[src/rtl/sad_core_pkg.sv]
// Shared types and encodings for the SAD core ID stage:
// ALU op codes, MIPS opcode/funct constants, decoded control bundle.
package sad_core_pkg;

    typedef enum logic [3:0] {
        ALU_ADD, ALU_SUB, ALU_AND, ALU_OR, ALU_NOR, ALU_XOR, ALU_SLT, ALU_SLTU,
        ALU_SLL, ALU_SRL, ALU_SRA, ALU_SLLV, ALU_SRLV, ALU_LUI, ALU_MUL, ALU_PASS_B
    } alu_op_e;

    localparam logic [5:0] OP_RTYPE  = 6'h00;
    localparam logic [5:0] OP_J      = 6'h02;
    localparam logic [5:0] OP_JAL    = 6'h03;
    localparam logic [5:0] OP_BEQ    = 6'h04;
    localparam logic [5:0] OP_BNE    = 6'h05;
    localparam logic [5:0] OP_ADDI   = 6'h08;
    localparam logic [5:0] OP_ADDIU  = 6'h09;
    localparam logic [5:0] OP_SLTI   = 6'h0A;
    localparam logic [5:0] OP_SLTIU  = 6'h0B;
    localparam logic [5:0] OP_ANDI   = 6'h0C;
    localparam logic [5:0] OP_ORI    = 6'h0D;
    localparam logic [5:0] OP_XORI   = 6'h0E;
    localparam logic [5:0] OP_LUI    = 6'h0F;
    localparam logic [5:0] OP_CUSTOM = 6'h1C;
    localparam logic [5:0] OP_LB     = 6'h20;
    localparam logic [5:0] OP_LH     = 6'h21;
    localparam logic [5:0] OP_LW     = 6'h23;
    localparam logic [5:0] OP_SB     = 6'h28;
    localparam logic [5:0] OP_SH     = 6'h29;
    localparam logic [5:0] OP_SW     = 6'h2B;

    localparam logic [5:0] F_SLL  = 6'h00;
    localparam logic [5:0] F_SRL  = 6'h02;
    localparam logic [5:0] F_SRA  = 6'h03;
    localparam logic [5:0] F_SLLV = 6'h04;
    localparam logic [5:0] F_SRLV = 6'h06;
    localparam logic [5:0] F_JR   = 6'h08;
    localparam logic [5:0] F_ADD  = 6'h20;
    localparam logic [5:0] F_ADDU = 6'h21;
    localparam logic [5:0] F_SUB  = 6'h22;
    localparam logic [5:0] F_SUBU = 6'h23;
    localparam logic [5:0] F_AND  = 6'h24;
    localparam logic [5:0] F_OR   = 6'h25;
    localparam logic [5:0] F_XOR  = 6'h26;
    localparam logic [5:0] F_NOR  = 6'h27;
    localparam logic [5:0] F_SLT  = 6'h2A;
    localparam logic [5:0] F_SLTU = 6'h2B;

    localparam logic [5:0] C_MUL          = 6'h02;
    localparam logic [5:0] C_FRAME_SHIFT  = 6'h10;
    localparam logic [5:0] C_WINDOW_SHIFT = 6'h11;
    localparam logic [5:0] C_MIN_IN       = 6'h12;
    localparam logic [5:0] C_BUFF         = 6'h13;
    localparam logic [5:0] C_LOAD_BUFF_A  = 6'h14;
    localparam logic [5:0] C_LOAD_BUFF_B  = 6'h15;
    localparam logic [5:0] C_LOAD_MIN     = 6'h16;

    typedef struct packed {
        logic    r;
        logic    reg_write;
        logic    mem_write;
        logic    mem_read;
        logic    half_op;
        logic    byte_op;
        logic    jal;
        logic    use_rs;
        logic    use_rt;
        logic    zext;
        logic    branch_eq;
        logic    branch_ne;
        logic    jump;
        logic    jump_reg;
        logic    frame_shift;
        logic    window_shift;
        logic    min_in;
        logic    buff;
        logic    load_buff_a;
        logic    load_buff_b;
        logic    load_min;
        alu_op_e alu;
    } ctrl_t;

    function automatic ctrl_t decode(input logic [5:0] op, input logic [5:0] fn);
        ctrl_t c;
        c = '0;
        unique case (op)
            OP_RTYPE: begin
                c.r = 1'b1; c.reg_write = 1'b1;
                c.use_rs = 1'b1; c.use_rt = 1'b1;
                unique case (fn)
                    F_SLL:          begin c.alu = ALU_SLL; c.use_rs = 1'b0; end
                    F_SRL:          begin c.alu = ALU_SRL; c.use_rs = 1'b0; end
                    F_SRA:          begin c.alu = ALU_SRA; c.use_rs = 1'b0; end
                    F_SLLV:         c.alu = ALU_SLLV;
                    F_SRLV:         c.alu = ALU_SRLV;
                    F_JR: begin
                        c.r = 1'b0; c.reg_write = 1'b0;
                        c.use_rt = 1'b0; c.jump_reg = 1'b1;
                    end
                    F_ADD, F_ADDU:  c.alu = ALU_ADD;
                    F_SUB, F_SUBU:  c.alu = ALU_SUB;
                    F_AND:          c.alu = ALU_AND;
                    F_OR:           c.alu = ALU_OR;
                    F_XOR:          c.alu = ALU_XOR;
                    F_NOR:          c.alu = ALU_NOR;
                    F_SLT:          c.alu = ALU_SLT;
                    F_SLTU:         c.alu = ALU_SLTU;
                    default:        c = '0;
                endcase
            end
            OP_CUSTOM: begin
                c.use_rs = 1'b1; c.use_rt = 1'b1;
                unique case (fn)
                    C_MUL: begin
                        c.r = 1'b1; c.reg_write = 1'b1; c.alu = ALU_MUL;
                    end
                    C_FRAME_SHIFT:  c.frame_shift = 1'b1;
                    C_WINDOW_SHIFT: c.window_shift = 1'b1;
                    C_MIN_IN:       c.min_in = 1'b1;
                    C_BUFF:         c.buff = 1'b1;
                    C_LOAD_BUFF_A:  c.load_buff_a = 1'b1;
                    C_LOAD_BUFF_B:  c.load_buff_b = 1'b1;
                    C_LOAD_MIN: begin
                        c.load_min = 1'b1; c.r = 1'b1; c.reg_write = 1'b1;
                    end
                    default:        c = '0;
                endcase
            end
            OP_J:   c.jump = 1'b1;
            OP_JAL: begin
                c.jump = 1'b1; c.jal = 1'b1; c.r = 1'b1; c.reg_write = 1'b1;
            end
            OP_BEQ: begin
                c.branch_eq = 1'b1; c.use_rs = 1'b1; c.use_rt = 1'b1; c.alu = ALU_SUB;
            end
            OP_BNE: begin
                c.branch_ne = 1'b1; c.use_rs = 1'b1; c.use_rt = 1'b1; c.alu = ALU_SUB;
            end
            OP_ADDI, OP_ADDIU: begin c.reg_write = 1'b1; c.use_rs = 1'b1; end
            OP_SLTI:  begin c.reg_write = 1'b1; c.use_rs = 1'b1; c.alu = ALU_SLT; end
            OP_SLTIU: begin c.reg_write = 1'b1; c.use_rs = 1'b1; c.alu = ALU_SLTU; end
            OP_ANDI: begin
                c.reg_write = 1'b1; c.use_rs = 1'b1; c.zext = 1'b1; c.alu = ALU_AND;
            end
            OP_ORI: begin
                c.reg_write = 1'b1; c.use_rs = 1'b1; c.zext = 1'b1; c.alu = ALU_OR;
            end
            OP_XORI: begin
                c.reg_write = 1'b1; c.use_rs = 1'b1; c.zext = 1'b1; c.alu = ALU_XOR;
            end
            OP_LUI: begin c.reg_write = 1'b1; c.alu = ALU_LUI; end
            OP_LB, OP_LH, OP_LW: begin
                c.reg_write = 1'b1; c.mem_read = 1'b1; c.use_rs = 1'b1;
                c.byte_op = (op == OP_LB); c.half_op = (op == OP_LH);
            end
            OP_SB, OP_SH, OP_SW: begin
                c.mem_write = 1'b1; c.use_rs = 1'b1; c.use_rt = 1'b1;
                c.byte_op = (op == OP_SB); c.half_op = (op == OP_SH);
            end
            default: c = '0;
        endcase
        return c;
    endfunction

endpackage

[src/rtl/buf_reg.sv]
// Inter-core buffer register: rs/rt snapshot plus a valid flag.
// A set in the same cycle as a clear keeps the flag high.
module buf_reg (
    input  logic        clk,
    input  logic        rst_n,
    input  logic        set,
    input  logic        clr,
    input  logic [31:0] rs_val,
    input  logic [31:0] rt_val,
    output logic [31:0] val_1,
    output logic [31:0] val_2,
    output logic        flag
);

    always_ff @(posedge clk) begin
        if (!rst_n) begin
            val_1 <= '0;
            val_2 <= '0;
            flag  <= 1'b0;
        end else if (set) begin
            val_1 <= rs_val;
            val_2 <= rt_val;
            flag  <= 1'b1;
        end else if (clr) begin
            flag  <= 1'b0;
        end
    end

endmodule

[src/rtl/instruction_decode_unit.sv]
// ID stage of the 6-stage SAD core: regfile, decode, RAW stall,
// branch/jump resolution and the inter-core buffer register.
module instruction_decode_unit
    import sad_core_pkg::*;
(
    input  logic        Clk,
    input  logic        Reset,
    input  logic [31:0] IF_ID_Instruction,
    input  logic [31:0] IF_ID_PC4,
    input  logic [31:0] WB_WriteData,
    input  logic [4:0]  MEM_WB_WriteRegister,
    input  logic        MEM_WB_RegWrite,
    input  logic        ID_EX_RegWrite,
    input  logic        EX_MEM_RegWrite,
    input  logic        MEM_SAD_RegWrite,
    input  logic [4:0]  EX_WriteRegister,
    input  logic [4:0]  EX_MEM_WriteRegister,
    input  logic [4:0]  MEM_SAD_WriteRegister,
    input  logic        all_buf_flags,
    output logic [31:0] ID_rs_val,
    output logic [31:0] ID_rt_val,
    output logic [31:0] ID_ext_imm,
    output logic [31:0] ID_new_PC,
    output logic [4:0]  ID_rt,
    output logic [4:0]  ID_rd,
    output logic [4:0]  ID_shamt,
    output logic [3:0]  ID_ALUControl,
    output logic        ID_R,
    output logic        ID_RegWrite,
    output logic        ID_MemWrite,
    output logic        ID_MemRead,
    output logic        ID_HalfControl,
    output logic        ID_ByteControl,
    output logic        ID_JALControl,
    output logic        ID_PCSrc,
    output logic        ID_stall,
    output logic        ID_frame_shift,
    output logic        ID_window_shift,
    output logic        ID_min_in,
    output logic        ID_buff,
    output logic        ID_load_buff_a,
    output logic        ID_load_buff_b,
    output logic        ID_load_min,
    output logic        ID_load_min_tag,
    output logic [31:0] buf_val_1,
    output logic [31:0] buf_val_2,
    output logic        buf_flag
);

    logic [31:0] regs [32];
    logic [5:0]  op, fn;
    logic [4:0]  rs, rt;
    logic [15:0] imm;
    logic [31:0] sext_imm;
    logic [31:0] br_target;
    logic        rs_hit, rt_hit, taken;
    ctrl_t       c;

    assign op  = IF_ID_Instruction[31:26];
    assign rs  = IF_ID_Instruction[25:21];
    assign rt  = IF_ID_Instruction[20:16];
    assign fn  = IF_ID_Instruction[5:0];
    assign imm = IF_ID_Instruction[15:0];
    assign c   = decode(op, fn);

    always_ff @(posedge Clk) begin
        if (!Reset) begin
            for (int i = 0; i < 32; i++) regs[i] <= '0;
        end else if (MEM_WB_RegWrite && MEM_WB_WriteRegister != 5'd0) begin
            regs[MEM_WB_WriteRegister] <= WB_WriteData;
        end
    end

    // WB write in the same cycle is visible to the read without waiting a cycle.
    always_comb begin
        ID_rs_val = regs[rs];
        if (rs == 5'd0)
            ID_rs_val = '0;
        else if (MEM_WB_RegWrite && MEM_WB_WriteRegister == rs)
            ID_rs_val = WB_WriteData;
        ID_rt_val = regs[rt];
        if (rt == 5'd0)
            ID_rt_val = '0;
        else if (MEM_WB_RegWrite && MEM_WB_WriteRegister == rt)
            ID_rt_val = WB_WriteData;
    end

    assign rs_hit = (rs != 5'd0) &&
        ((ID_EX_RegWrite   && EX_WriteRegister      == rs) ||
         (EX_MEM_RegWrite  && EX_MEM_WriteRegister  == rs) ||
         (MEM_SAD_RegWrite && MEM_SAD_WriteRegister == rs));
    assign rt_hit = (rt != 5'd0) &&
        ((ID_EX_RegWrite   && EX_WriteRegister      == rt) ||
         (EX_MEM_RegWrite  && EX_MEM_WriteRegister  == rt) ||
         (MEM_SAD_RegWrite && MEM_SAD_WriteRegister == rt));

    assign ID_stall = (c.use_rs && rs_hit) || (c.use_rt && rt_hit) ||
        ((c.load_buff_a || c.load_buff_b) && !all_buf_flags);

    assign sext_imm   = {{16{imm[15]}}, imm};
    assign ID_ext_imm = c.zext ? {16'h0000, imm} : sext_imm;
    assign br_target  = IF_ID_PC4 + {sext_imm[29:0], 2'b00};

    assign taken = (c.branch_eq && ID_rs_val == ID_rt_val) ||
                   (c.branch_ne && ID_rs_val != ID_rt_val) ||
                   c.jump || c.jump_reg;

    always_comb begin
        unique case (1'b1)
            c.jump:     ID_new_PC = {IF_ID_PC4[31:28], IF_ID_Instruction[25:0], 2'b00};
            c.jump_reg: ID_new_PC = ID_rs_val;
            default:    ID_new_PC = br_target;
        endcase
    end

    assign ID_rt           = rt;
    assign ID_rd           = c.jal ? 5'd31 : IF_ID_Instruction[15:11];
    assign ID_shamt        = IF_ID_Instruction[10:6];
    assign ID_ALUControl   = c.alu;
    assign ID_R            = c.r;
    assign ID_RegWrite     = c.reg_write && !ID_stall;
    assign ID_MemWrite     = c.mem_write && !ID_stall;
    assign ID_MemRead      = c.mem_read;
    assign ID_HalfControl  = c.half_op;
    assign ID_ByteControl  = c.byte_op;
    assign ID_JALControl   = c.jal;
    assign ID_PCSrc        = taken && !ID_stall;
    assign ID_frame_shift  = c.frame_shift;
    assign ID_window_shift = c.window_shift;
    assign ID_min_in       = c.min_in;
    assign ID_buff         = c.buff && !ID_stall;
    assign ID_load_buff_a  = c.load_buff_a;
    assign ID_load_buff_b  = c.load_buff_b;
    assign ID_load_min     = c.load_min;
    assign ID_load_min_tag = c.load_min;

    buf_reg u_buf_reg (
        .clk    (Clk),
        .rst_n  (Reset),
        .set    (ID_buff),
        .clr    ((c.load_buff_a || c.load_buff_b) && !ID_stall),
        .rs_val (ID_rs_val),
        .rt_val (ID_rt_val),
        .val_1  (buf_val_1),
        .val_2  (buf_val_2),
        .flag   (buf_flag)
    );

endmodule

[config.mk]
export PLATFORM = asap7
export DESIGN_NAME = instruction_decode_unit
export DESIGN_NICKNAME = d
export VERILOG_FILES = /design/src/rtl/sad_core_pkg.sv /design/src/rtl/buf_reg.sv /design/src/rtl/instruction_decode_unit.sv
export SDC_FILE = /design/constraint.sdc
export NUM_CORES = 2
export LEC_CHECK = 0
export BUFFER_PORTS_ARGS = -buffer_cell BUFx4_ASAP7_75t_R
export CAP_MARGIN = 15
export CORE_ASPECT_RATIO = 0.6
export CORE_UTILIZATION = 30
export CORNER = BC
export DETAILED_ROUTE_END_ITERATION = 8
export SYNTH_ARGS = -nofsm -noshare
export SYNTH_HDL_FRONTEND = slang
export SYNTH_SLANG_ARGS = --single-unit
[constraint.sdc]
# times in ps, capacitances in fF
create_clock -name Clk -period 550 [get_ports Clk]
set_clock_uncertainty 20 [all_clocks]
set_input_delay 82.5 -clock Clk [delete_from_list [all_inputs] [get_ports Clk]]
set_output_delay 82.5 -clock Clk [all_outputs]
set_load 0.5 [all_outputs]
==> results.json <==
{
  "outcome": "finished, violations left",
  "violations": "slew limit, setup timing",
  "library_cell_with_the_highest_instance_count_after_synthesis": "AO21x1",
  "drt.antenna.violating_nets": 0,
  "setup.worst_path.end_class": "output pin",
  "synthFlopType": "DFFHQNx1",
  "vias_per_cell": 10.0,
  "unrepaired_setup_endpoints_after_global_routing": "yes",
  "vdd_ir_drop_max_mv": 3.88,
  "cts_buffers": 49,
  "yosys_register_bits": 1057,
  "cts_htree_levels": 2,
  "total_i_o_pin_count": 352,
  "clkSlewWorstSetupHoldPaths_ps": 18,
  "final_core_util_pct": 32.4,
  "timing.critical_path.fanout_max": 29,
  "num-fill-cells": 14312,
  "period_minus_slack_ps": 572,
  "grt_first_pass_wirelength_mm": 56.0,
  "route.vias.total": 92066,
  "p_switching_uw": 1900,
  "gr-total-overflow": 0,
  "post-synth-top-area-fraction_pct": 31.9,
  "syn_avg_cell_area_um2": 0.112,
  "multi_input_area_um2": 536,
  "firstDrtPassIters": 6,
  "arrival_ps": 470,
  "syn_to_final_growth_pct": 7.26,
  "core_um2": 3210,
  "power.density_cell_area_nw_per_um2": 6650,
  "critPathLaunchType": "primary input",
  "layoutNonFillerInstCount": 9163,
  "synth.area.top_cells": "DFFHQNx1 (32%), AO21x1 (13%), AND3x1 (10%)",
  "synth_common_cells": "AO21x1 (1,475), AND3x1 (1,130), INVx1 (1,116)",
  "floorplan.die_area_um2": 3460,
  "setup_viol_count_final": 1,
  "finalWeightedCongestion": 0.665,
  "maxSlewViolCount": 86,
  "worst-endpoint-required_ps": 448,
  "deepest_clock_path_buffer_count": 3,
  "totalWireLength_mm": 43.3,
  "area.sequential_um2": 308,
  "worstMarginPinSlew_ps": 506,
  "worst_case_setup_margin_in_the_final_layout_ps": -22.0,
  "critical_path_class": "primary input to output pin",
  "drv_cap": 0,
  "groute.usage.overall_pct": 14.0,
  "final_hpwl_from_detailed_placement_mm": 28.6,
  "hold_viol_final": 0,
  "port_buffers": 351,
  "numClockSinks": 1057,
  "netlist-cell-type-count": 48,
  "post-synth-top-area-cell": "DFFHQNx1",
  "static-leakage-power_uw": 0.766,
  "remaining_drc_errors": 0,
  "yosys_warns": 1,
  "tritoncts": "done",
  "critical_path.cell_chain": "BUFx12 -> BUFx12f -> BUFx6f -> OR2x2 -> OR2x2 -> AND2x2 -> BUFx3 -> AO32x1 -> XNOR2x2 -> AND4x1 -> AND4x1 -> AND4x1 -> AO211x2 -> BUFx6f",
  "post_drt_wl_per_cell_um": 4.73,
  "power.clock.fraction_pct": 37.0,
  "synth_async_sr_flop_share_pct": 0,
  "power.internal_uw": 4990,
  "design.final.nets": 8764,
  "n_antenna_cell": 0,
  "die_w_um": 75.3,
  "critPathMaxStageDelay_ps": 32,
  "clock.fmax_mhz": 1750,
  "initial_utilization_pct": 30.2,
  "hp-class": "primary input to register",
  "critical_path.most_common_cell": "AND4x1",
  "first_iter_violations": 3398,
  "number_of_cell_rows": 162,
  "clock-root-buffer": "BUFx16f",
  "power.switching_fraction_pct": 27.6,
  "largest_net_degree_at_the_start_of_global_routing": 139,
  "chipHeight_um": 46.0,
  "synth_sequential_area_ratio_pct": 31.9,
  "synth_nets": 8762,
  "worst_path_max_delay_cell": "AND2x2",
  "drive_above_1_share_pct": 27.6,
  "placement.setup.worst_slack_ps": -18.1,
  "power.share.combinational_pct": 20.5,
  "seqPwrFrac_pct": 42.5,
  "mappedNetlistArea_um2": 967,
  "clkLatencyLatePin_ps": 86,
  "grt_pass1_vias": 72017,
  "worst_slew_margin_rel_pct": -58.0,
  "finalCritPeriodShare_pct": 104,
  "postSynthCellCount": 8638,
  "placed_cells_incl_taps": 9023
}
layout by cell type (no fill, tap or decap), types with 12 or more instances in the layout:
master    instances
BUFx4f           16
MAJx2            14
AND4x1           54
BUFx12           13
AND3x1         1128
AO22x1           27
INVx1          1111
XNOR2x2          73
NAND2x1         757
OA211x2         766
AOI211x1         12
AO32x1           61
BUFx24           49
NOR2x1          141
AO221x1          85
BUFx12f          38
AOI221x1         23
OR4x1            73
OA21x2          195
OR5x1            26
BUFx3           354
XOR2x2           32
AOI22x1          19
AND2x2          211
AO21x1         1473
OR2x2            39
BUFx4           348
OR3x1           183
DFFHQNx1       1057
OAI21x1          20
BUFx6f          155
kinds of logic (layout without fill, tap and decap cells):
logic type,after synthesis,in the layout,synth area share (%)
AOI/OAI and AO/OA,2729,2729,29.0
and+or+nand+nor,2648,2648,24.3
buffers and inverters,2082,2119,12.8
DFF,1057,1057,31.9
xor gates and xnor gates,107,107,1.78
adders and majority gates,15,15,0.211
per-layer routing:
| metal | up-vias | GRT usage [%] | routed length, um |
|---|---|---|---|
| M7 | - | 0.0335 | 22 |
| M6 | 17 | 0.348 | 243 |
| M5 | 176 | 3.18 | 1850 |
| M4 | 1603 | 12.0 | 10800 |
| M3 | 11612 | 23.0 | 16700 |
| M2 | 49117 | 31.4 | 13700 |
| M1 | 29541 | - | - |
flip-flops by register name (all words and copies together) (netlist names):
| signal | count |
|---|---|
| u_buf_reg.val_2 | 32 |
| u_buf_reg.flag | 1 |
| regs | 992 |
| u_buf_reg.val_1 | 32 |
worst max-delay path, delay by kind of cell:
kind / cells / cell delay [ps]
AOI/OAI and AO/OA: 2 / 55
and+or+nand+nor: 6 / 163
xor gates and xnor gates: 1 / 25
buffers and inverters: 5 / 105
per-stage QoR:
stage / area [um^2] / total power (uW) / hold WS (ps) / TNS (ps)
6_report: 1040 / 6900 / 15.0 / -22.0
5_1_grt: 1040 / 6950 / 11.0 / -20.1
4_1_cts: 1030 / 6800 / 0.0660 / 0
3_5_place_dp: 998 / 4360 / 34.1 / -18.1
3_3_place_gp: 998 / 4360 / 33.8 / -21.8
2_1_floorplan: 967 / 3960 / 32.7 / 0
layout make-up:
cell class,count,area share (%)
Multi-Input combinational cell,5499,51.7
Sequential cell,1057,29.7
Timing Repair Buffer,915,9.89
Inverter,1118,4.73
Clock buffer,76,2.53
Tap cell,488,1.37
Clock inverter,10,0.111
what timing repair did:
action	CTS	global route
hold endpoints to repair	3	0
gates cloned	2	7
hold buffers	1	0
setup buffers	10	39
pin swaps	16	30
setup endpoints to repair	1	1
resized for setup	66	55
power by group through the flow:
stage / Sequential [uW] / Clock, uW / Combinational [uW]
finish: 2930 / 2550 / 1410
CTS: 2940 / 2520 / 1340
detailed placement: 3040 / 0 / 1320
global route: 2930 / 2600 / 1420
floorplan: 3040 / 0 / 919
global placement: 3040 / 0 / 1320
final timing paths:
path / from / endpoint / slack, ps / cells past startpoint
worst max-delay path: IF_ID_Instruction[16] / ID_PCSrc / -22 / 14
worst min-delay path: WB_WriteData[7] / regs[25][7] / 15 / 2
worst max register to register: regs[23][21] / u_buf_reg.val_2[21] / 261 / 10
worst min register to register: regs[2][28] / regs[2][28] / 35 / 3
No activity file was read; power rests on OpenSTA's default activity.
